Note: the PDK is modified. The flow below ran on ASAP7 with modified .lib files, in which the cells' delays, pin capacitances and power were randomly rescaled. The results are therefore not those of the original ASAP7. The other PDK files (.lef, .gds, wire RC) are unchanged.

$ cat src/rtl/id_ex_stage_pkg.sv
// Shared definitions for the ID/EX pipeline register: datapath widths,
// ALU op codes, operand-select encodings and the bypass-match helper.
package id_ex_stage_pkg;

    localparam int XLEN   = 32;
    localparam int CTRL_W = 6;

    // ALU_NOP is the bubble encoding, so real ops start at 1
    typedef enum logic [5:0] {
        ALU_NOP  = 6'd0,
        ALU_ADD  = 6'd1,
        ALU_SUB  = 6'd2,
        ALU_OR   = 6'd3,
        ALU_XOR  = 6'd4,
        ALU_AND  = 6'd5,
        ALU_SLL  = 6'd6,
        ALU_SRL  = 6'd7,
        ALU_SRA  = 6'd8,
        ALU_JAL  = 6'd9,
        ALU_JALR = 6'd10,
        ALU_SLT  = 6'd11,
        ALU_SLTU = 6'd12,
        ALU_BLT  = 6'd13,
        ALU_BLTU = 6'd14,
        ALU_BGE  = 6'd15,
        ALU_BGEU = 6'd16,
        ALU_BEQ  = 6'd17,
        ALU_BNE  = 6'd18
    } alu_op_e;

    localparam logic [1:0] A_SEL_RS1  = 2'b00;
    localparam logic [1:0] A_SEL_PC   = 2'b01;
    localparam logic [1:0] A_SEL_PC4  = 2'b10;
    localparam logic [1:0] A_SEL_ZERO = 2'b11;

    localparam logic B_SEL_RS2 = 1'b0;
    localparam logic B_SEL_IMM = 1'b1;

    function automatic logic fwd_hit(input logic       valid,
                                     input logic       reg_write,
                                     input logic [4:0] rd,
                                     input logic [4:0] idx);
        return valid & reg_write & (rd != 5'd0) & (rd == idx);
    endfunction

endpackage

$ cat src/rtl/id_ex_stage_fwd_unit.sv
// Per-operand bypass mux: EX/MEM result beats MEM/WB result beats the
// register-file data captured at ID; x0 always reads zero.
module fwd_unit #(
    parameter int XLEN = 32
) (
    input  logic [4:0]      idx,
    input  logic [XLEN-1:0] reg_data,
    input  logic            exm_valid,
    input  logic            exm_reg_write,
    input  logic [4:0]      exm_rd,
    input  logic [XLEN-1:0] exm_result,
    input  logic            wb_valid,
    input  logic            wb_reg_write,
    input  logic [4:0]      wb_rd,
    input  logic [XLEN-1:0] wb_result,
    output logic [XLEN-1:0] fwd_data
);
    import id_ex_stage_pkg::*;

    // Three-way priority select of the operand source
    always_comb begin
        fwd_data = reg_data;
        if (idx == 5'd0) begin
            fwd_data = '0;
        end else if (fwd_hit(exm_valid, exm_reg_write, exm_rd, idx)) begin
            fwd_data = exm_result;
        end else if (fwd_hit(wb_valid, wb_reg_write, wb_rd, idx)) begin
            fwd_data = wb_result;
        end else begin
            fwd_data = reg_data;
        end
    end

endmodule

$ cat src/rtl/id_ex_stage.sv
// ID/EX pipeline register: captures decoded fields, inserts load-use and
// flush bubbles, and presents bypassed, selected operands to the ALU.
module id_ex_stage #(
    parameter int XLEN   = 32,
    parameter int CTRL_W = 6
) (
    input  logic              clock,
    input  logic              reset_n,
    input  logic              hold,
    input  logic              flush,
    input  logic              id_valid,
    input  logic [CTRL_W-1:0] id_alu_ctrl,
    input  logic [XLEN-1:0]   id_pc,
    input  logic [XLEN-1:0]   id_rs1_data,
    input  logic [XLEN-1:0]   id_rs2_data,
    input  logic [XLEN-1:0]   id_imm,
    input  logic [4:0]        id_rs1,
    input  logic [4:0]        id_rs2,
    input  logic [4:0]        id_rd,
    input  logic              id_uses_rs1,
    input  logic              id_uses_rs2,
    input  logic [1:0]        id_a_sel,
    input  logic              id_b_sel,
    input  logic              id_reg_write,
    input  logic              id_mem_read,
    input  logic              id_mem_write,
    input  logic              exm_valid,
    input  logic              exm_reg_write,
    input  logic [4:0]        exm_rd,
    input  logic [XLEN-1:0]   exm_result,
    input  logic              wb_valid,
    input  logic              wb_reg_write,
    input  logic [4:0]        wb_rd,
    input  logic [XLEN-1:0]   wb_result,
    output logic              load_use_stall,
    output logic              ex_valid,
    output logic [CTRL_W-1:0] ALU_Control,
    output logic [XLEN-1:0]   operand_A,
    output logic [XLEN-1:0]   operand_B,
    output logic [XLEN-1:0]   ex_store_data,
    output logic [4:0]        ex_rd,
    output logic              ex_reg_write,
    output logic              ex_mem_read,
    output logic              ex_mem_write,
    output logic [XLEN-1:0]   ex_pc
);
    import id_ex_stage_pkg::*;

    logic              ex_valid_r, ex_reg_write_r, ex_mem_read_r, ex_mem_write_r;
    logic              ex_b_sel_r, flush_pending_r;
    logic [CTRL_W-1:0] ex_alu_ctrl_r;
    logic [XLEN-1:0]   ex_pc_r, ex_rs1_data_r, ex_rs2_data_r, ex_imm_r;
    logic [4:0]        ex_rs1_r, ex_rs2_r, ex_rd_r;
    logic [1:0]        ex_a_sel_r;
    logic              stall_s, bubble_s;
    logic [XLEN-1:0]   rs1_fwd_s, rs2_fwd_s;

    // Load-use detection against the load currently in EX; a flush kills it
    always_comb begin
        stall_s = 1'b0;
        if (!flush && ex_valid_r && ex_mem_read_r && (ex_rd_r != 5'd0) && id_valid) begin
            stall_s = (id_uses_rs1 && (id_rs1 == ex_rd_r)) ||
                      (id_uses_rs2 && (id_rs2 == ex_rd_r));
        end else begin
            stall_s = 1'b0;
        end
    end

    assign load_use_stall = stall_s;
    assign bubble_s       = flush | flush_pending_r | stall_s;

    // EX register update: hold > flush (incl. deferred) > load-use > load ID
    always_ff @(posedge clock or negedge reset_n) begin
        if (!reset_n) begin
            ex_valid_r      <= 1'b0;
            ex_alu_ctrl_r   <= '0;
            ex_pc_r         <= '0;
            ex_rs1_data_r   <= '0;
            ex_rs2_data_r   <= '0;
            ex_imm_r        <= '0;
            ex_rs1_r        <= 5'd0;
            ex_rs2_r        <= 5'd0;
            ex_rd_r         <= 5'd0;
            ex_a_sel_r      <= A_SEL_RS1;
            ex_b_sel_r      <= B_SEL_RS2;
            ex_reg_write_r  <= 1'b0;
            ex_mem_read_r   <= 1'b0;
            ex_mem_write_r  <= 1'b0;
            flush_pending_r <= 1'b0;
        end else if (hold) begin
            if (flush) begin
                flush_pending_r <= 1'b1;
            end
        end else if (bubble_s) begin
            ex_valid_r      <= 1'b0;
            ex_alu_ctrl_r   <= '0;
            ex_pc_r         <= '0;
            ex_rs1_data_r   <= '0;
            ex_rs2_data_r   <= '0;
            ex_imm_r        <= '0;
            ex_rs1_r        <= 5'd0;
            ex_rs2_r        <= 5'd0;
            ex_rd_r         <= 5'd0;
            ex_a_sel_r      <= A_SEL_RS1;
            ex_b_sel_r      <= B_SEL_RS2;
            ex_reg_write_r  <= 1'b0;
            ex_mem_read_r   <= 1'b0;
            ex_mem_write_r  <= 1'b0;
            flush_pending_r <= 1'b0;
        end else begin
            ex_valid_r      <= id_valid;
            ex_alu_ctrl_r   <= id_alu_ctrl;
            ex_pc_r         <= id_pc;
            ex_rs1_data_r   <= id_rs1_data;
            ex_rs2_data_r   <= id_rs2_data;
            ex_imm_r        <= id_imm;
            ex_rs1_r        <= id_rs1;
            ex_rs2_r        <= id_rs2;
            ex_rd_r         <= id_rd;
            ex_a_sel_r      <= id_a_sel;
            ex_b_sel_r      <= id_b_sel;
            ex_reg_write_r  <= id_reg_write;
            ex_mem_read_r   <= id_mem_read;
            ex_mem_write_r  <= id_mem_write;
        end
    end

    fwd_unit #(.XLEN(XLEN)) u_fwd_rs1 (
        .idx(ex_rs1_r), .reg_data(ex_rs1_data_r),
        .exm_valid(exm_valid), .exm_reg_write(exm_reg_write),
        .exm_rd(exm_rd), .exm_result(exm_result),
        .wb_valid(wb_valid), .wb_reg_write(wb_reg_write),
        .wb_rd(wb_rd), .wb_result(wb_result),
        .fwd_data(rs1_fwd_s)
    );

    fwd_unit #(.XLEN(XLEN)) u_fwd_rs2 (
        .idx(ex_rs2_r), .reg_data(ex_rs2_data_r),
        .exm_valid(exm_valid), .exm_reg_write(exm_reg_write),
        .exm_rd(exm_rd), .exm_result(exm_result),
        .wb_valid(wb_valid), .wb_reg_write(wb_reg_write),
        .wb_rd(wb_rd), .wb_result(wb_result),
        .fwd_data(rs2_fwd_s)
    );

    // ALU operand selection from bypassed sources, PC and immediate
    always_comb begin
        operand_A = '0;
        case (ex_a_sel_r)
            A_SEL_RS1:  operand_A = rs1_fwd_s;
            A_SEL_PC:   operand_A = ex_pc_r;
            A_SEL_PC4:  operand_A = ex_pc_r + {{(XLEN-3){1'b0}}, 3'd4};
            A_SEL_ZERO: operand_A = '0;
            default:    operand_A = '0;
        endcase
        if (ex_b_sel_r == B_SEL_IMM) begin
            operand_B = ex_imm_r;
        end else begin
            operand_B = rs2_fwd_s;
        end
    end

    assign ex_store_data = rs2_fwd_s;
    assign ex_valid      = ex_valid_r;
    assign ALU_Control   = ex_alu_ctrl_r;
    assign ex_rd         = ex_rd_r;
    assign ex_reg_write  = ex_reg_write_r;
    assign ex_mem_read   = ex_mem_read_r;
    assign ex_mem_write  = ex_mem_write_r;
    assign ex_pc         = ex_pc_r;

endmodule

$ cat config.mk
export PLATFORM = asap7
export DESIGN_NAME = id_ex_stage
export DESIGN_NICKNAME = d
export VERILOG_FILES = /design/src/rtl/id_ex_stage_pkg.sv /design/src/rtl/id_ex_stage_fwd_unit.sv /design/src/rtl/id_ex_stage.sv
export SDC_FILE = /design/constraint.sdc
export NUM_CORES = 1
export LEC_CHECK = 0
export BC_NLDM_LIB_FILES = /design/modified/asap7sc7p5t_AO_RVT_FF_nldm_211120.lib /design/modified/asap7sc7p5t_INVBUF_RVT_FF_nldm_220122.lib /design/modified/asap7sc7p5t_OA_RVT_FF_nldm_211120.lib /design/modified/asap7sc7p5t_SIMPLE_RVT_FF_nldm_211120.lib /design/modified/asap7sc7p5t_SEQ_RVT_FF_nldm_220123.lib
export BUFFER_PORTS_ARGS = -buffer_cell BUFx2_ASAP7_75t_R
export CAP_MARGIN = 20
export CORE_ASPECT_RATIO = 1.75
export CORE_MARGIN = 1
export CORE_UTILIZATION = 35
export CORNER = BC
export CTS_CLUSTER_DIAMETER = 30
export DETAILED_ROUTE_END_ITERATION = 10
export PLACE_DENSITY_LB_ADDON = 0.05
export SLEW_MARGIN = 20
export SYNTH_ARGS = -nofsm -noshare
export SYNTH_HDL_FRONTEND = slang
export SYNTH_SLANG_ARGS = --single-unit
$ cat constraint.sdc
# times in ps, capacitances in fF
create_clock -name clock -period 280 [get_ports clock]
set_input_delay 0 -clock clock [delete_from_list [all_inputs] [get_ports clock]]
set_output_delay 0 -clock clock [all_outputs]
set_load 2 [all_outputs]
$ cat asap7_excerpts/config.mk
# Some lines of asap7/config.mk
# The design's config.mk overrides what is set with ?=.
export DONT_USE_CELLS          = *x1p*_ASAP7* *xp*_ASAP7*
export DONT_USE_CELLS          += SDF* ICG*
export IO_PLACER_H             ?= M4
export IO_PLACER_V             ?= M5
export PLACE_DENSITY ?= 0.60
export MIN_ROUTING_LAYER       ?= M2
export MIN_CLK_ROUTING_LAYER   ?= M4
export MAX_ROUTING_LAYER       ?= M7
$ cat asap7_excerpts/tech.lef
# Some lines of asap7/lef/asap7_tech_1x_201209.lef
LAYER M2
  TYPE ROUTING ;
  DIRECTION HORIZONTAL ;
  WIDTH 0.018 ;
  PITCH 0.045 0.036 ;
END M2
LAYER M3
  TYPE ROUTING ;
  DIRECTION VERTICAL ;
  PITCH 0.036 ;
  WIDTH 0.018 ;
END M3
LAYER M4
  TYPE ROUTING ;
  DIRECTION HORIZONTAL ;
  PITCH 0.048 ;
  WIDTH 0.024 ;
END M4
LAYER M5
  TYPE ROUTING ;
  DIRECTION VERTICAL ;
  PITCH 0.048 ;
  WIDTH 0.024 ;
END M5
LAYER M6
  TYPE ROUTING ;
  DIRECTION HORIZONTAL ;
  PITCH 0.064 ;
  WIDTH 0.032 ;
END M6
LAYER M7
  TYPE ROUTING ;
  DIRECTION VERTICAL ;
  PITCH 0.064 ;
  WIDTH 0.032 ;
  TYPE ROUTING ;
  DIRECTION VERTICAL ;
END M7
# Some lines of asap7/lef/asap7sc7p5t_28_R_1x_220121a.lef
SITE asap7sc7p5t
  CLASS CORE ;
  SIZE 0.054 BY 0.270 ;
END asap7sc7p5t
$ cat asap7_excerpts/setRC.tcl
# Some lines of asap7/setRC.tcl
# kohm/um and fF/um, for estimates until the routed wires are extracted.
set_layer_rc -layer M2 -resistance 4.62311E-02 -capacitance 1.84542E-01
set_layer_rc -layer M3 -resistance 3.63251E-02 -capacitance 1.53955E-01
set_layer_rc -layer M4 -resistance 2.03083E-02 -capacitance 1.89434E-01
set_layer_rc -layer M5 -resistance 1.93005E-02 -capacitance 1.71593E-01
set_layer_rc -layer M6 -resistance 1.18619E-02 -capacitance 1.76146E-01
set_layer_rc -layer M7 -resistance 1.25311E-02 -capacitance 1.47030E-01
set_wire_rc -signal -resistance 3.23151E-02 -capacitance 1.73323E-01
set_wire_rc -clock -resistance 5.13971E-02 -capacitance 1.44549E-01
$ cat asap7_excerpts/modified/cells.lib
/* modified .lib (not the original values) */
/* An excerpt, not the whole library; the values are the modified ones that the flow read. Cells:
   for some kinds of gate, the type with the most total area after synthesis of the first run. Some
   cells of the worst setup path after synthesis of the first run are included. Some of that path's
   arcs have their delay table, with only the index points near the path's slews and loads. Where
   several tables fit an arc's edges, the slowest sets its delay; tables that set no delay on this
   path are left out. The other tables are samples, cut to their first index points. All files have
   the units and conditions of the first. Other cells, attributes and tables are omitted. */
/* /design/modified/asap7sc7p5t_AO_RVT_FF_nldm_211120.lib (modified) */
library (asap7sc7p5t_AO_RVT_FF_nldm_211120) {
  delay_model : table_lookup;
  capacitive_load_unit (1,ff);
  leakage_power_unit : "1pW";
  time_unit : "1ps";
  voltage_unit : "1V";
  input_threshold_pct_fall : 50;
  input_threshold_pct_rise : 50;
  nom_voltage : 0.77;
  output_threshold_pct_fall : 50;
  output_threshold_pct_rise : 50;
  slew_lower_threshold_pct_fall : 10;
  slew_lower_threshold_pct_rise : 10;
  slew_upper_threshold_pct_fall : 90;
  slew_upper_threshold_pct_rise : 90;
  lu_table_template (delay_template_7x7_x1) {
    variable_1 : input_net_transition;
    variable_2 : total_output_net_capacitance;
  }
  power_lut_template (power_template_7x7_x1) {
    variable_1 : input_transition_time;
    variable_2 : total_output_net_capacitance;
  }
  cell (AO32x1_ASAP7_75t_R) {
    area : 0.11664;
    leakage_power () {
      value : 108.606;
    }
    pin (Y) {
      direction : output;
      function : "(A1 * A2 * A3) + (B1 * B2)";
      timing () {
        related_pin : "A2";
        timing_sense : positive_unate;
        timing_type : combinational;
        when : "(A1 * A3 * B1 * !B2)";
        cell_fall (delay_template_7x7_x1) {
          index_1 ("5, 10");
          index_2 ("0.72, 1.44");
          values ( \
            "16.8012, 18.8256", \
            "17.7593, 19.7864" \
          );
        }
      }
      internal_power () {
        related_pin : "B2";
        when : "(!A1 * !A2 * !A3 * B1)";
        rise_power (power_template_7x7_x1) {
          index_1 ("5, 10");
          index_2 ("0.72, 1.44, 2.88");
          values ( \
            "0.22512, 0.23331, 0.242603", \
            "0.218714, 0.226331, 0.235553" \
          );
        }
      }
    }
    pin (A1) {
      direction : input;
      capacitance : 0.633764;
      rise_capacitance : 0.628178;
      fall_capacitance : 0.633764;
    }
    pin (A2) {
      direction : input;
      capacitance : 0.5355;
      rise_capacitance : 0.5355;
      fall_capacitance : 0.531682;
    }
    pin (A3) {
      direction : input;
      capacitance : 0.589891;
      rise_capacitance : 0.589891;
      fall_capacitance : 0.585768;
    }
    pin (B1) {
      direction : input;
      capacitance : 0.553936;
      rise_capacitance : 0.553081;
      fall_capacitance : 0.553936;
    }
    pin (B2) {
      direction : input;
      capacitance : 0.505121;
      rise_capacitance : 0.505121;
      fall_capacitance : 0.499269;
    }
  }
}
/* /design/modified/asap7sc7p5t_INVBUF_RVT_FF_nldm_220122.lib (modified) */
library (asap7sc7p5t_INVBUF_RVT_FF_nldm_211120) {
  lu_table_template (delay_template_7x7_x1) {
    variable_1 : input_net_transition;
    variable_2 : total_output_net_capacitance;
  }
  cell (BUFx2_ASAP7_75t_R) {
    area : 0.0729;
    leakage_power () {
      value : 66.9735;
    }
    pin (Y) {
      direction : output;
      function : "A";
    }
    pin (A) {
      direction : input;
      capacitance : 0.634746;
      rise_capacitance : 0.634746;
      fall_capacitance : 0.634377;
    }
  }
  cell (BUFx6f_ASAP7_75t_R) {
    area : 0.1458;
    pin (Y) {
      direction : output;
      function : "A";
      timing () {
        related_pin : "A";
        timing_sense : positive_unate;
        timing_type : combinational;
        cell_fall (delay_template_7x7_x1) {
          index_1 ("10, 20");
          index_2 ("2.88, 5.76, 11.52, 23.04");
          values ( \
            "11.8949, 13.3358, 15.7931, 20.1114", \
            "14.6321, 16.0954, 18.5076, 22.8235" \
          );
        }
      }
    }
    pin (A) {
      direction : input;
      capacitance : 1.46648;
      rise_capacitance : 1.46648;
      fall_capacitance : 1.46258;
    }
  }
  cell (INVx1_ASAP7_75t_R) {
    area : 0.04374;
    leakage_power () {
      value : 36.204;
    }
    pin (Y) {
      direction : output;
      function : "!A";
      timing () {
        related_pin : "A";
        timing_sense : negative_unate;
        timing_type : combinational;
        cell_rise (delay_template_7x7_x1) {
          index_1 ("5, 10");
          index_2 ("0.72, 1.44, 2.88");
          values ( \
            "6.33211, 8.73981, 13.4545", \
            "8.13408, 10.7901, 15.4835" \
          );
        }
      }
    }
    pin (A) {
      direction : input;
      capacitance : 0.731576;
      rise_capacitance : 0.731535;
      fall_capacitance : 0.731576;
    }
  }
}
/* /design/modified/asap7sc7p5t_OA_RVT_FF_nldm_211120.lib (modified) */
library (asap7sc7p5t_OA_RVT_FF_nldm_211120) {
  lu_table_template (delay_template_7x7_x1) {
    variable_1 : input_net_transition;
    variable_2 : total_output_net_capacitance;
  }
  cell (OA21x2_ASAP7_75t_R) {
    area : 0.10206;
    leakage_power () {
      value : 157.463;
    }
    pin (Y) {
      direction : output;
      function : "(A1 * B) + (A2 * B)";
    }
    pin (A1) {
      direction : input;
      capacitance : 0.636908;
      rise_capacitance : 0.628424;
      fall_capacitance : 0.636908;
    }
    pin (A2) {
      direction : input;
      capacitance : 0.667945;
      rise_capacitance : 0.667945;
      fall_capacitance : 0.667874;
    }
    pin (B) {
      direction : input;
      capacitance : 0.655411;
      rise_capacitance : 0.655411;
      fall_capacitance : 0.64813;
    }
  }
  cell (OA22x2_ASAP7_75t_R) {
    area : 0.1458;
    pin (Y) {
      direction : output;
      function : "(A1 * B1) + (A1 * B2) + (A2 * B1) + (A2 * B2)";
      timing () {
        related_pin : "B1";
        timing_sense : positive_unate;
        timing_type : combinational;
        when : "(A1 * A2 * !B2)";
        cell_fall (delay_template_7x7_x1) {
          index_1 ("5, 10");
          index_2 ("1.44, 2.88, 5.76");
          values ( \
            "23.9781, 27.1703, 32.4462", \
            "25.4283, 28.624, 33.9051" \
          );
        }
      }
    }
    pin (A1) {
      direction : input;
      capacitance : 0.629138;
      rise_capacitance : 0.621264;
      fall_capacitance : 0.629138;
    }
    pin (A2) {
      direction : input;
      capacitance : 0.669079;
      rise_capacitance : 0.668767;
      fall_capacitance : 0.669079;
    }
    pin (B1) {
      direction : input;
      capacitance : 0.580099;
      rise_capacitance : 0.580099;
      fall_capacitance : 0.579744;
    }
    pin (B2) {
      direction : input;
      capacitance : 0.636752;
      rise_capacitance : 0.636752;
      fall_capacitance : 0.62997;
    }
  }
}
/* /design/modified/asap7sc7p5t_SIMPLE_RVT_FF_nldm_211120.lib (modified) */
library (asap7sc7p5t_SIMPLE_RVT_FF_nldm_250407) {
  lu_table_template (delay_template_7x7) {
    variable_1 : input_net_transition;
    variable_2 : total_output_net_capacitance;
  }
  power_lut_template (power_template_7x7) {
    variable_1 : input_transition_time;
    variable_2 : total_output_net_capacitance;
  }
  cell (AND3x1_ASAP7_75t_R) {
    area : 0.08748;
    cell_leakage_power : 43.2031;
    leakage_power () {
      value : 43.2031;
    }
    pin (Y) {
      direction : output;
      function : "(A * B * C)";
      timing () {
        related_pin : "A";
        timing_sense : positive_unate;
        timing_type : combinational;
        cell_rise (delay_template_7x7) {
          index_1 ("5, 10, 20");
          index_2 ("0.72, 1.44, 2.88");
          values ( \
            "15.7137, 18.2676, 22.6285", \
            "16.9664, 19.5061, 23.8603", \
            "19.4497, 22.0027, 26.3705" \
          );
        }
      }
      internal_power () {
        related_pin : "C";
        rise_power (power_template_7x7) {
          index_1 ("5, 10");
          index_2 ("0.72, 1.44, 2.88");
          values ( \
            "0.651825, 0.669526, 0.690887", \
            "0.632605, 0.650115, 0.671542" \
          );
        }
      }
    }
    pin (A) {
      direction : input;
      capacitance : 0.659855;
      rise_capacitance : 0.658946;
      fall_capacitance : 0.659855;
    }
    pin (B) {
      direction : input;
      capacitance : 0.618571;
      rise_capacitance : 0.618571;
      fall_capacitance : 0.607289;
    }
    pin (C) {
      direction : input;
      capacitance : 0.651871;
      rise_capacitance : 0.651871;
      fall_capacitance : 0.639813;
    }
  }
  cell (NAND2x1_ASAP7_75t_R) {
    area : 0.08748;
    cell_leakage_power : 62.7996;
    leakage_power () {
      value : 62.7996;
    }
    pin (Y) {
      direction : output;
      function : "(!A) + (!B)";
      timing () {
        related_pin : "A";
        timing_sense : negative_unate;
        timing_type : combinational;
        cell_rise (delay_template_7x7) {
          index_1 ("5, 10");
          index_2 ("0.72, 1.44");
          values ( \
            "8.76308, 11.0256", \
            "10.6152, 12.8913" \
          );
        }
      }
    }
    pin (A) {
      direction : input;
      capacitance : 0.981872;
      rise_capacitance : 0.981872;
      fall_capacitance : 0.951232;
    }
    pin (B) {
      direction : input;
      capacitance : 0.9833;
      rise_capacitance : 0.981835;
      fall_capacitance : 0.9833;
    }
  }
  cell (NOR2x1_ASAP7_75t_R) {
    area : 0.08748;
    cell_leakage_power : 50.9189;
    leakage_power () {
      value : 50.9189;
    }
    pin (Y) {
      direction : output;
      function : "(!A * !B)";
      timing () {
        related_pin : "A";
        timing_sense : negative_unate;
        timing_type : combinational;
        cell_rise (delay_template_7x7) {
          index_1 ("5, 10, 20");
          index_2 ("0.72, 1.44, 2.88");
          values ( \
            "7.96274, 10.1797, 14.5158", \
            "9.39302, 11.6807, 16.0385", \
            "11.2357, 13.9633, 18.8055" \
          );
        }
      }
    }
    pin (A) {
      direction : input;
      capacitance : 1.05676;
      rise_capacitance : 1.02117;
      fall_capacitance : 1.05676;
    }
    pin (B) {
      direction : input;
      capacitance : 1.07106;
      rise_capacitance : 1.07106;
      fall_capacitance : 1.06916;
    }
  }
  cell (OR2x2_ASAP7_75t_R) {
    area : 0.08748;
    cell_leakage_power : 111.071;
    leakage_power () {
      value : 111.071;
    }
    pin (Y) {
      direction : output;
      function : "(A) + (B)";
    }
    pin (A) {
      direction : input;
      capacitance : 0.551154;
      rise_capacitance : 0.539051;
      fall_capacitance : 0.551154;
    }
    pin (B) {
      direction : input;
      capacitance : 0.54916;
      rise_capacitance : 0.54916;
      fall_capacitance : 0.548612;
    }
  }
  cell (OR5x2_ASAP7_75t_R) {
    area : 0.13122;
    pin (Y) {
      direction : output;
      function : "(A) + (B) + (C) + (D) + (E)";
      timing () {
        related_pin : "E";
        timing_sense : positive_unate;
        timing_type : combinational;
        cell_fall (delay_template_7x7) {
          index_1 ("5, 10");
          index_2 ("1.44, 2.88, 5.76");
          values ( \
            "33.3313, 36.4127, 41.3353", \
            "34.0809, 37.1622, 42.081" \
          );
        }
      }
    }
    pin (A) {
      direction : input;
      capacitance : 0.544572;
      rise_capacitance : 0.544572;
      fall_capacitance : 0.543132;
    }
    pin (B) {
      direction : input;
      capacitance : 0.501641;
      rise_capacitance : 0.490729;
      fall_capacitance : 0.501641;
    }
    pin (C) {
      direction : input;
      capacitance : 0.499732;
      rise_capacitance : 0.488156;
      fall_capacitance : 0.499732;
    }
    pin (D) {
      direction : input;
      capacitance : 0.499613;
      rise_capacitance : 0.487318;
      fall_capacitance : 0.499613;
    }
    pin (E) {
      direction : input;
      capacitance : 0.539907;
      rise_capacitance : 0.526906;
      fall_capacitance : 0.539907;
    }
  }
  cell (TIEHIx1_ASAP7_75t_R) {
    area : 0.04374;
    cell_leakage_power : 0.579447;
    leakage_power () {
      value : 0.579447;
    }
    pin (H) {
      direction : output;
      function : "1";
    }
  }
  cell (XNOR2x2_ASAP7_75t_R) {
    area : 0.16038;
    cell_leakage_power : 106.512;
    leakage_power () {
      value : 106.512;
    }
    pin (Y) {
      direction : output;
      function : "(A * B) + (!A * !B)";
      timing () {
        related_pin : "A";
        timing_sense : negative_unate;
        timing_type : combinational;
        when : "!B";
        cell_fall (delay_template_7x7) {
          index_1 ("20, 40, 80");
          index_2 ("1.44, 2.88, 5.76");
          values ( \
            "37.5504, 40.9624, 46.6108", \
            "41.8612, 45.2737, 50.9116", \
            "47.7806, 51.186, 56.8407" \
          );
        }
      }
    }
    pin (A) {
      direction : input;
      capacitance : 0.865792;
      rise_capacitance : 0.860664;
      fall_capacitance : 0.865792;
    }
    pin (B) {
      direction : input;
      capacitance : 0.811472;
      rise_capacitance : 0.811472;
      fall_capacitance : 0.734574;
    }
  }
}
/* /design/modified/asap7sc7p5t_SEQ_RVT_FF_nldm_220123.lib (modified) */
library (asap7sc7p5t_SEQ_RVT_FF_nldm_220123) {
  lu_table_template (delay_template_7x7) {
    variable_1 : input_net_transition;
    variable_2 : total_output_net_capacitance;
  }
  power_lut_template (passive_power_template_7x1) {
    variable_1 : input_transition_time;
  }
  cell (DFFASRHQNx1_ASAP7_75t_R) {
    area : 0.37908;
    leakage_power () {
      value : 177.324;
    }
    pin (QN) {
      direction : output;
      function : "IQN";
      timing () {
        related_pin : "CLK";
        timing_sense : non_unate;
        timing_type : rising_edge;
        cell_rise (delay_template_7x7) {
          index_1 ("5, 10, 20");
          index_2 ("1.44, 2.88, 5.76, 11.52");
          values ( \
            "29.1426, 33.3399, 40.308, 52.1614", \
            "30.2407, 34.44, 41.4068, 53.2868", \
            "32.1906, 36.3896, 43.3585, 55.234" \
          );
        }
      }
    }
    pin (CLK) {
      direction : input;
      capacitance : 0.422648;
      rise_capacitance : 0.422648;
      fall_capacitance : 0.422485;
      internal_power () {
        when : "(!D * !RESETN * !SETN * !QN)";
        rise_power (passive_power_template_7x1) {
          index_1 ("5, 10, 20");
          values ( \
            "0.36795, 0.362626, 0.357469" \
          );
        }
      }
    }
    pin (D) {
      direction : input;
      capacitance : 0.52368;
      rise_capacitance : 0.52368;
      fall_capacitance : 0.521229;
    }
    pin (RESETN) {
      direction : input;
      capacitance : 0.674444;
      rise_capacitance : 0.674444;
      fall_capacitance : 0.672255;
    }
    pin (SETN) {
      direction : input;
      capacitance : 0.978146;
      rise_capacitance : 0.976172;
      fall_capacitance : 0.978146;
    }
    ff (IQN,IQNN) {
      clear : "!SETN";
      clocked_on : "CLK";
      next_state : "!D";
      preset : "!RESETN";
    }
  }
}
Results with the modified .lib:
---- The excerpt's cells in the synthesized netlist of the first run ----
cells by type
  cell              count  total area (um2)
  DFFASRHQNx1       157    59.516
  AO32x1            215    25.078
  AND3x1            104    9.098
  INVx1             161    7.042
  BUFx2             91     6.634
  XNOR2x2           21     3.368
  OR2x2             38     3.324
  OA21x2            20     2.041
  BUFx6f            12     1.750
  NAND2x1           13     1.137
  NOR2x1            4      0.350
  OA22x2            1      0.146
  OR5x2             1      0.131
  TIEHIx1           1      0.044
  other types (19)  173    21.724
  all cells         1012   141.382

---- Worst setup path after synthesis of the first run, arc by arc ----
No wires, ideal clock.
launch
  path kind ............................... register to register
  launch clock arrival .................... 0.0 ps
arc by arc
  cell         arc        edge in and out  slew at the input (ps)  fanout  load capacitance (fF)  arc delay (ps)  arrival at the output (ps)
  DFFASRHQNx1  CLK -> QN  rise -> rise     0.0                     4       3.02                   32.6            32.6
  XNOR2x2      A -> Y     rise -> fall     20.3                    1       0.61                   35.6            68.2
  OR4x1        D -> Y     fall -> fall     8.7                     1       0.58                   21.9            90.2
  OA22x2       B1 -> Y    fall -> fall     7.9                     1       0.54                   22.8            113.0
  OR5x2        E -> Y     fall -> fall     8.2                     4       4.19                   39.1            152.1
  BUFx6f       A -> Y     fall -> fall     18.5                    10      14.63                  19.3            171.4
  BUFx6f       A -> Y     fall -> fall     14.3                    10      5.32                   14.3            185.7
  AO32x1       A2 -> Y    fall -> fall     7.2                     1       0.52                   16.7            202.3
end of the path
  arrival ................................. 202.3 ps
  required time ........................... 276.1 ps
  setup slack ............................. 73.8 ps

Results with the modified .lib:
==> summary.md, run 1 <==
| Metric | Value |
|---|---|
| Global-route wire length before repair | between 8000 and 9000 µm |
| Min-Delay Path Class | in2async |
| # diodes | 0 |
| Arr. time, crit path | around 270 ps |
| R2R Setup Slk | between 20 and 30 ps |
| Synthesized area divided by synthesized cell count | between 0.1 and 0.15 µm² |
| Overall power | about 3.2 mW |
| Detail-routed net length per standard cell | ~2.6 µm |
| Maximum VDD drop | between 6 and 7 mV |
| Worst reg2reg path endpoint | ex_rs2_data_r[13] |
| Maximum Capacitance Violations | 0 |
| Path depth of the worst reg2reg path | 8 |
| CTS tree | built |
| Placed cell areas | 177 µm² |
| Share of synthesized area occupied by flip-flops and latches | 0.421 |
| Min Clock Period, post-route | roughly 270 ps |
| Clock-pin slew reported for the worst setup and hold paths after clock tree synthesis | between 8 and 9 ps |
| Number of different library cells in the post-synthesis netlist | 33 |
| Filler Cells Inserted | 2223 |
| # rows | a little under 100 |
| Ratio of total power to cell area | roughly 13000 nW/µm² |
| Final non-filler cell area | 238 µm² |
| Final WL | around 6400 µm |
| CTS max path bufs | 2 |
| Total count of max-transition violations in the final report | 0 |
| Number of violations reported at the end of detailed-routing iteration 0 | 441 |
| Die X-Extent | ~17 µm |
| Reg-to-reg startpoint | ex_rd[4] |
| Summed instance area of the synthesized netlist | between 100 and 150 µm² |
| Drc violations | 0 |
| 1st-pass router iterations | 4 |
| Async set or reset register ratio after synthesis | 1.00 |
| Syn Inst Count | approximately 1.0k |
| Cell breakdown of the critical path | XOR2x2 -> AND5x1 -> AND3x1 -> BUFx4f -> AO221x1 -> AND3x1 -> BUFx2 |
| Required time of the critical path | roughly 280 ps |
| Result of the run | finished, violations left |
| Number of nets in the layout | between 2k and 2.5k |
| Violated checks | negative hold slack |
| Hold Fails Final Rpt | 9 |
| Worst-skew pair later-pin latency | 57 ps |
| Post-synthesis register bit count | between 150 and 200 |
| Crit path max-delay family | simple AND/OR/NAND/NOR gates |
| Via count of the first global-routing pass | between 10k and 15k |
| Commonest cells after routing, fill and taps aside | 1104 x BUFx2_ASAP7_75t_R, 215 x AO32x1_ASAP7_75t_R, 161 x INVx1_ASAP7_75t_R, 157 x DFFASRHQNx1_ASAP7_75t_R, 157 x TIEHIx1_ASAP7_75t_R |
| Leak Pwr | 114 nW |
| Floorplan die height | between 20 and 30 µm |
| DIE AREA | a little under 500 µm² |
| Top cells by area in the synthesized netlist | DFFASRHQNx1_ASAP7_75t_R 42%, AO32x1_ASAP7_75t_R 18%, AO221x1_ASAP7_75t_R 6.6% |
| Most area-hungry cell type in the Yosys netlist | DFFASRHQNx1_ASAP7_75t_R |
| Sinks on Clock Net | between 150 and 200 |
| Buffers & Inverters on Critical Path | 2 |
| Crit path top cell by count | AND3x1_ASAP7_75t_R |
| Most frequent standard cell in the layout excluding fill and tap cells | BUFx2_ASAP7_75t_R |
| Largest net degree at the start of global routing | between 150 and 200 |
| Worst path slowest cell | XOR2x2_ASAP7_75t_R |
| Final weighted congestion in routability-driven placement | roughly 0.59 |
| Count of input and output buffers | ~380 |
| Most used flip-flop cell after synthesis | DFFASRHQNx1_ASAP7_75t_R |
| Overall overflow remaining after global route | 0 |
| Slowest Stage Delay on Critical Path | between 30 and 40 ps |
| Dpl hpwl | 4260 µm |
| Post-Route Skew | roughly 5.9 ps |
| Final worst path period share | 0.981 |
| CTS Buf Count | 17 |
| Final setup violating endpoints | 0 |
| Total GRT Usage | 0.142 |
| Warnings from Yosys | 1 |
| Ports placed on the boundary | ~380 |
| P&R area growth vs syn | 68.4% |
| CTS H-tree lvls | 4 |
| Number of vias in the routed layout | ~17k |
| Initial Util | 0.353 |
| Fraction of final layout cells with drive strength greater than 1 | 0.575 |
| Worst slack on hold paths | -2.48 ps |
| Root cell of the clock tree | BUFx8_ASAP7_75t_R |
| Endpoint type of the worst setup path | primary output |
| Crit start category | register |
| Core Box Area | about 400 µm² |
| CP max FO | 32 |
| Pin slew with the least headroom to its limit | about 280 ps |
| Max-slew headroom | 0.132 |
| Critical path class | reg2out |
| Number of nets still failing antenna checks after routing | 0 |
| Synth top area share | 0.421 |
| Detailed-route vias per instance | around 7.2 |
| Top achievable clock speed | 3640 MHz |
| TNS Setup | 0 ps |
## worst register-to-register path: stages, from the launching register on
cell and delay, ps:
DFFASRHQNx1_ASAP7_75t_R 36, XNOR2x2_ASAP7_75t_R 37, OR4x1_ASAP7_75t_R 23, OA22x2_ASAP7_75t_R 29
OR5x2_ASAP7_75t_R 34, BUFx3_ASAP7_75t_R 22, BUFx3_ASAP7_75t_R 33, AO32x1_ASAP7_75t_R 20
BUFx2_ASAP7_75t_R 12
## synthesized netlist by cell type (16+ instances only)
cell type and count:
AO221x1_ASAP7_75t_R 64, OR3x1_ASAP7_75t_R 26, OR2x2_ASAP7_75t_R 38, AO32x1_ASAP7_75t_R 215, XNOR2x2_ASAP7_75t_R 21, OR4x1_ASAP7_75t_R 16
BUFx2_ASAP7_75t_R 91, DFFASRHQNx1_ASAP7_75t_R 157, INVx1_ASAP7_75t_R 161, OA21x2_ASAP7_75t_R 20, XOR2x2_ASAP7_75t_R 17, AND3x1_ASAP7_75t_R 104
## per-layer routing
layer	routed length [µm]	vias up	track usage
M7	0	-	0
M5	241	6	0.0467
M2	2130	9397	0.315
M1	-	6137	-
M4	864	198	0.0581
M6	0	6	0
M3	3120	1689	0.281
## where the power goes
group | leakage, nW | switching, mW | internal, mW | total [mW]
clock | 6.51 | 0.418 | 0.927 | 1.35
sequential | 15.5 | 0.0405 | 0.702 | 0.742
combinational | 91.7 | 0.431 | 0.666 | 1.10
## how the worst max path moves through the flow
stage	cells past startpoint	to	slack [ps]	from
6_report	7	ex_store_data[5]	5	ex_rs2_r[4]
5_1_grt	7	ex_store_data[9]	-1	ex_rs2_r[4]
4_1_cts	7	operand_A[18]	0.3	ex_rs1_r[4]
3_5_place_dp	6	ex_rs2_data_r[4]	37	ex_rd[4]
3_3_place_gp	6	ex_imm_r[4]	40	ex_rd[4]
2_1_floorplan	7	ex_a_sel_r[0]	74	ex_rd[4]
## kinds of logic after synthesis
| logic type | after synthesis | share of synthesized area |
|---|---|---|
| buffers and inverters | 269 | 0.112 |
| XOR/XNOR | 38 | 0.0431 |
| flip-flops | 157 | 0.421 |
| other | 1 | 0.000309 |
| AO/OA/AOI/OAI | 325 | 0.281 |
| AND/OR/NAND/NOR | 222 | 0.143 |
## cell type report
cell class / count / area (µm²) / area share
tap: 196 / 5.72 / 0.0240
inverter: 161 / 7.04 / 0.0296
clock buffer: 23 / 7.36 / 0.0309
tie: 157 / 6.87 / 0.0288
sequential: 157 / 59.5 / 0.250
clock inverter: 9 / 0.875 / 0.00367
multi-input combinational: 586 / 66.2 / 0.278
timing repair buffer: 1143 / 84.5 / 0.355
## state kept, by name, indices dropped and copies added (netlist names)
name             flops
ex_rs1_r             5
ex_b_sel_r           1
ALU_Control          6
ex_mem_write         1
ex_mem_read          1
ex_rd                5
ex_reg_write         1
flush_pending_r      1
ex_valid             1
ex_rs2_data_r       32
ex_pc               32
ex_imm_r            32
ex_rs2_r             5
ex_a_sel_r           2
ex_rs1_data_r       32
## per-stage QoR
| step | hold slack, ps | setup WS (ps) | util | cells |
|---|---|---|---|---|
| 2_1_floorplan | -12.2 | 73.8 | - | 1168 |
| 3_3_place_gp | 14.7 | 40.0 | 0.442 | 1675 |
| 3_5_place_dp | 14.5 | 36.8 | 0.442 | 1675 |
| 4_1_cts | -43.9 | 0.283 | 0.526 | 2053 |
| 5_1_grt | -0.146 | -1.03 | 0.595 | 2432 |
| 6_report | -2.48 | 5.24 | 0.595 | 2432 |
## repair_timing
item                                    4_1_cts  5_1_grt
setup buffers                                 1        2
hold endpoints to repair                    229      157
hold buffers                                344      377
endpoints found under the setup margin        2        9
gates resized for setup                       1        2
cloned                                        1        0
pin swaps                                     1        0
Power figures use the tool's default switching activity.
==> run 2, diff against run 1 <==
==> constraint.sdc (replaced) <==
# times in ps, capacitances in fF
create_clock -name clock -period 280 [get_ports clock]
set_input_delay 28 -clock clock [delete_from_list [all_inputs] [get_ports clock]]
set_output_delay 28 -clock clock [all_outputs]
set_load 2 [all_outputs]
Results with the modified .lib:
==> summary.md, run 2 (synthesis results as in run 1) <==
| Metric | Value |
|---|---|
| Pin slew with the least headroom to its limit | 286 ps (+8.34 ps) |
| Number of vias in the routed layout | 15.4k (-11%) |
| CTS tree | built |
| Required time of the critical path | 252 ps (-28 ps) |
| # rows | 98 (unchanged) |
| Floorplan die height | 28.6 µm (unchanged) |
| CP max FO | 10 (-69%) |
| Core Box Area | 400 µm² (unchanged) |
| RSZ-0062 raised after global routing | yes |
| Final setup violating endpoints | 68 (+68) |
| Detail-routed net length per standard cell | 2.98 µm (+14%) |
| Via count of the first global-routing pass | 13.9k (-0.29%) |
| Worst setup slack after placement | 32.6 ps (-4.15 ps) |
| Count of input and output buffers | 383 (unchanged) |
| Largest net degree at the start of global routing | 157 (unchanged) |
| Hold Fails Final Rpt | 0 (-9) |
| Max-slew headroom | 0.106 (-0.0261) |
| Maximum VDD drop | 7.14 mV (+7.3%) |
| Die X-Extent | 17.2 µm (unchanged) |
| Dpl hpwl | 4300 µm (+1.1%) |
| Detailed-route vias per instance | 7.55 (+5.4%) |
| Final weighted congestion in routability-driven placement | 0.570 (-2.9%) |
| Total count of max-transition violations in the final report | 0 (unchanged) |
| Worst-skew pair later-pin latency | 57 ps (about the same) |
| Crit start category | register |
| Clock-pin slew reported for the worst setup and hold paths after clock tree synthesis | 11 ps (+2 ps) |
| TNS Setup | -229 ps (-229 ps) |
| Crit path max-delay family | simple AND/OR/NAND/NOR gates |
| Final worst path period share | 1.04 (+0.0539) |
| # diodes | 0 (unchanged) |
| Total GRT Usage | 0.143 (+0.000146) |
| Post-Route Skew | 5.79 ps (-0.121 ps) |
| Top achievable clock speed | 3450 MHz (-5.2%) |
| Result of the run | finished, violations left |
| Final core utilization | 0.535 (-0.0604) |
| Min Clock Period, post-route | 290 ps (+15.1 ps) |
| Arr. time, crit path | 262 ps (-13 ps) |
| Leak Pwr | 106 nW (-7.2%) |
| Initial Util | 0.353 (unchanged) |
| Root cell of the clock tree | BUFx8_ASAP7_75t_R |
| 1st-pass router iterations | 4 (unchanged) |
| P&R area growth vs syn | 51.3% |
| Number of nets still failing antenna checks after routing | 0 (unchanged) |
| Slowest Stage Delay on Critical Path | 38 ps (+4 ps) |
| Worst path slowest cell | OR5x2_ASAP7_75t_R |
| Maximum Capacitance Violations | 0 (unchanged) |
| Commonest cells after routing, fill and taps aside | 609 x BUFx2_ASAP7_75t_R, 215 x AO32x1_ASAP7_75t_R, 160 x INVx1_ASAP7_75t_R, 157 x DFFASRHQNx1_ASAP7_75t_R, 157 x TIEHIx1_ASAP7_75t_R |
| Endpoint type of the worst setup path | primary output |
| Overall overflow remaining after global route | 0 (unchanged) |
| Global-route wire length before repair | 8620 µm (+0.36%) |
| Smallest setup slack after layout | -9.85 ps (-15.1 ps) |
| CTS H-tree lvls | 4 (unchanged) |
| Most frequent standard cell in the layout excluding fill and tap cells | BUFx2_ASAP7_75t_R |
| Violated checks | negative setup slack |
| DP Cell Count | 1674 (-0.060%) |
| Ratio of total power to cell area | 13900 nW/µm² (+3.7%) |
| Number of nets in the layout | 2076 (-16%) |
| Cell breakdown of the critical path | XNOR2x2 -> OR5x2 -> NOR2x2 -> BUFx4f -> AO221x1 -> AO32x1 -> BUFx2 |
| Ports placed on the boundary | 384 (unchanged) |
| DIE AREA | 492 µm² (unchanged) |
| Sinks on Clock Net | 157 (unchanged) |
| CTS max path bufs | 2 (unchanged) |
| Final non-filler cell total | 2044 (-16%) |
| Number of violations reported at the end of detailed-routing iteration 0 | 508 (+15%) |
| Buffers & Inverters on Critical Path | 2 (unchanged) |
| Min-Delay Path Class | in2async |
| Critical path class | reg2out |
| CTS Buf Count | 17 (unchanged) |
| Final WL | 6100 µm (-4.1%) |
| Drc violations | 0 (unchanged) |
| Fraction of final layout cells with drive strength greater than 1 | 0.494 (-0.0806) |
[run 2: cell count changes in the layout (fill, tap and decap cells not counted), sizes merged]
cell  previous run  this run
OR5              9         8
BUF           1166       782
INV            170       167
[run 2: what timing repair did]
action                                  4_1_cts  5_1_grt
gates resized for setup                     128       35
endpoints found under the setup margin       97       96
endpoints found under the hold margin       183        0
cloned                                        7        6
pin swaps                                    45       84
setup buffers                                 8        2
hold buffers                                317        0
[run 2: layer usage]
layer	track usage	wire length [µm]	up-vias
M7	0	9	-
M6	0	1	6
M5	0.0394	217	8
M4	0.0601	808	184
M3	0.283	2940	1377
M2	0.318	2130	8511
M1	-	-	5356
[run 2: worst paths after layout]
kind / to / cells past startpoint / start / slack [ps]
max in group asynchronous: ex_rs2_data_r[30] / 3 / reset_n / 185
setup reg to reg: ex_pc[5] / 7 / ex_rd[1] / 19
min in group clock: ex_rd[3] / 4 / id_rd[3] / 6
hold reg to reg: ex_imm_r[3] / 2 / ex_imm_r[3] / 38
hold / removal: ex_imm_r[9] / 2 / reset_n / 0.2
setup / recovery: operand_A[17] / 7 / ex_rs1_r[0] / -10
[run 2: cell type report]
cell class	count	area, µm²
clock inverter	6	0.525
timing repair buffer	757	59.7
clock buffer	25	7.06
fill	2258	186
inverter	161	7.06
multi-input combinational	585	67.4
sequential	157	59.5
tap	196	5.72
tie	157	6.87
[run 2: power by group]
group          switching, mW  leakage [nW]  total (mW)  internal [mW]
logic                  0.397          84.2       0.980          0.583
clock network          0.384          5.88        1.24          0.861
registers             0.0386          15.5       0.741          0.702
total                  0.820           106        2.97           2.15
[run 2: stage by stage]
step | area, µm² | hold slack (ps) | power [mW]
global placement | 177 | 28.8 | 1.56
CTS | 212 | 0.0675 | 2.95
detailed placement | 177 | 29.3 | 1.56
global route | 214 | 0.399 | 3.03
floorplan | 148 | 15.8 | 1.30
finish | 214 | 0.218 | 2.97
==> run 3, diff against run 2 <==
Settings changed: CORE_MARGIN 1 to 2, CTS_BUF_LIST from default to BUFx16f_ASAP7_75t_R.
Clock period 280 ps to 340 ps, I/O delays scaled along.
Results with the modified .lib:
==> summary.md, run 3 (synthesis results as in run 1) <==
| Metric | Value |
|---|---|
| Clock-pin slew reported for the worst setup and hold paths after clock tree synthesis | 8 ps (-3 ps) |
| Root cell of the clock tree | BUFx16f_ASAP7_75t_R |
| Sinks on Clock Net | 157 (unchanged) |
| # diodes | 0 (unchanged) |
| Final non-filler cell area | 191 µm² (-11%) |
| Detailed-route vias per instance | 7.92 (+4.8%) |
| CP max FO | 19 (+9) |
| Result of the run | finished, final reports clean |
| Count of input and output buffers | 383 (unchanged) |
| Maximum Capacitance Violations | 0 (unchanged) |
| Via count of the first global-routing pass | 12.7k (-8.2%) |
| Hold Fails Final Rpt | 0 (unchanged) |
| Min-Delay Path Class | in2reg |
| Die X-Extent | 19.2 µm (+12%) |
| Number of nets in the layout | 1840 (-11%) |
| Global-route wire length before repair | 8510 µm (-1.3%) |
| DIE AREA | 587 µm² (+19%) |
| Initial Util | 0.357 (+0.00364) |
| Final core utilization | 0.483 (-0.0519) |
| Total count of max-transition violations in the final report | 0 (unchanged) |
| Arr. time, crit path | 289 ps (+28 ps) |
| Worst-skew pair later-pin latency | 47 ps (-9 ps) |
| DP Cell Count | 1664 (-0.60%) |
| 1st-pass router iterations | 5 (+1) |
| Most frequent standard cell in the layout excluding fill and tap cells | BUFx2_ASAP7_75t_R |
| P&R area growth vs syn | 35.2% |
| Total GRT Usage | 0.120 (-0.0230) |
| TNS Setup | 0 ps (+229 ps) |
| Worst setup slack after placement | 63.8 ps (+31.2 ps) |
| Overall power | 2.22 mW (-25%) |
| R2R Setup Slk | 38 ps (+18 ps) |
| Reg-to-reg startpoint | ex_rd[3] |
| Final setup violating endpoints | 0 (-100%) |
| Detail-routed net length per standard cell | 3.40 µm (+14%) |
| Sequential cell area | 59.5 µm² (unchanged) |
| Overall overflow remaining after global route | 0 (unchanged) |
| Max-slew headroom | 0.475 (+0.369) |
| Leak Pwr | 90.1 nW (-15%) |
| Dpl hpwl | 4650 µm (+8.0%) |
| Pin slew with the least headroom to its limit | 168 ps (-118 ps) |
| Core Box Area | 396 µm² (-1.0%) |
| RSZ-0062 raised after global routing | no |
| CTS Buf Count | 17 (unchanged) |
| Commonest cells after routing, fill and taps aside | 492 x BUFx2_ASAP7_75t_R, 215 x AO32x1_ASAP7_75t_R, 163 x INVx1_ASAP7_75t_R, 157 x DFFASRHQNx1_ASAP7_75t_R, 157 x TIEHIx1_ASAP7_75t_R |
| Endpoint type of the worst setup path | primary output |
| Maximum VDD drop | 6.20 mV (-13%) |
| Setup fix buffers added after clock tree synthesis | 0 (-8) |
| CTS H-tree lvls | 4 (unchanged) |
| Multi-input logic area | 66.1 µm² (-2.0%) |
| Number of nets still failing antenna checks after routing | 0 (unchanged) |
| Worst reg2reg path endpoint | ex_rs2_data_r[9] |
| Placed cell areas | 176 µm² (-0.53%) |
| Drc violations | 0 (unchanged) |
| Worst Hold End | ex_rs2_data_r[17] |
| Final weighted congestion in routability-driven placement | 0.584 (+2.4%) |
| Ports placed on the boundary | 384 (unchanged) |
| Floorplan die height | 30.6 µm (+7.0%) |
| Number of violations reported at the end of detailed-routing iteration 0 | 504 (-0.79%) |
| Crit start category | register |
| Final worst path period share | 0.951 |
| Number of vias in the routed layout | 14.3k (-7.4%) |
| Worst slack on hold paths | 3.69 ps (+3.47 ps) |
| Top achievable clock speed | ~3100 MHz |
| Largest net degree at the start of global routing | 157 (unchanged) |
| Smallest setup slack after layout | 16.6 ps (+26.4 ps) |
| CTS tree | built |
| Fraction of final layout cells with drive strength greater than 1 | 0.409 (-0.0846) |
| Path depth of the worst reg2reg path | 6 (-1) |
| Worst hold path stage count | 2 |
| CTS max path bufs | 2 (unchanged) |
| # rows | 97 (-1.0%) |
| Filler Cells Inserted | 2273 (+0.66%) |
| Final non-filler cell total | 1806 (-12%) |
| Critical path class | reg2out |
| Post-Route Skew | 7.32 ps (+1.54 ps) |
| Final WL | 6140 µm (+0.61%) |
| Required time of the critical path | 306 ps (+54 ps) |
| Ratio of total power to cell area | 11600 nW/µm² (-16%) |
| Min Clock Period, post-route | ~320 ps |
| Worst Hold Launch | id_rs2_data[17] |
==> run 3: how the worst max path moves through the flow <==
stage                      startpoint  slack, ps  depth (start not counted)       endpoint
after global routing      ex_rs1_r[4]         14                          7   operand_A[3]
after detailed placement    exm_rd[3]         64                          8   operand_A[3]
after CTS                 ex_rs1_r[4]         15                          7   operand_A[3]
after global placement      exm_rd[3]         64                          8   operand_A[7]
after floorplan           ex_rs1_r[4]        103                          8  operand_A[17]
final                     ex_rs1_r[4]         17                          7   operand_A[3]
==> run 3: timing repair <==
item,4_1_cts,5_1_grt
hold buffers,110,0
resized for setup,0,0
hold endpoints to repair,110,0
==> run 3: critical path, cell delays in order (launching register included) <==
cell                     delay, ps
DFFASRHQNx1_ASAP7_75t_R         38
XNOR2x2_ASAP7_75t_R             38
OR5x1_ASAP7_75t_R               35
BUFx3_ASAP7_75t_R               22
OR2x2_ASAP7_75t_R               33
OA21x2_ASAP7_75t_R              34
AO32x1_ASAP7_75t_R              19
BUFx2_ASAP7_75t_R               14
==> run 3: cell type report <==
| cell class | instances | area share |
|---|---|---|
| Multi-Input combinational cell | 585 | 0.346 |
| Clock buffer | 18 | 0.0302 |
| Clock inverter | 13 | 0.00480 |
| Sequential cell | 157 | 0.311 |
| Timing Repair Buffer | 521 | 0.206 |
| Inverter | 161 | 0.0368 |
| Tap cell | 194 | 0.0296 |
| Tie cell | 157 | 0.0359 |
==> run 3: power by group <==
| part | switching (mW) | internal, mW | total [mW] |
|---|---|---|---|
| Clock | 0.317 | 0.591 | 0.908 |
| Sequential | 0.0328 | 0.579 | 0.612 |
| Combinational | 0.302 | 0.399 | 0.702 |
| Total | 0.652 | 1.57 | 2.22 |
==> run 3: layer usage <==
metal  track usage  vias up  routed length (µm)
M1               -     4886                   -
M2           0.268     7866                2230
M3           0.214     1355                2620
M4          0.0663      195                 925
M5          0.0461        0                 361
M6               0        0                   0
M7               0        -                   0
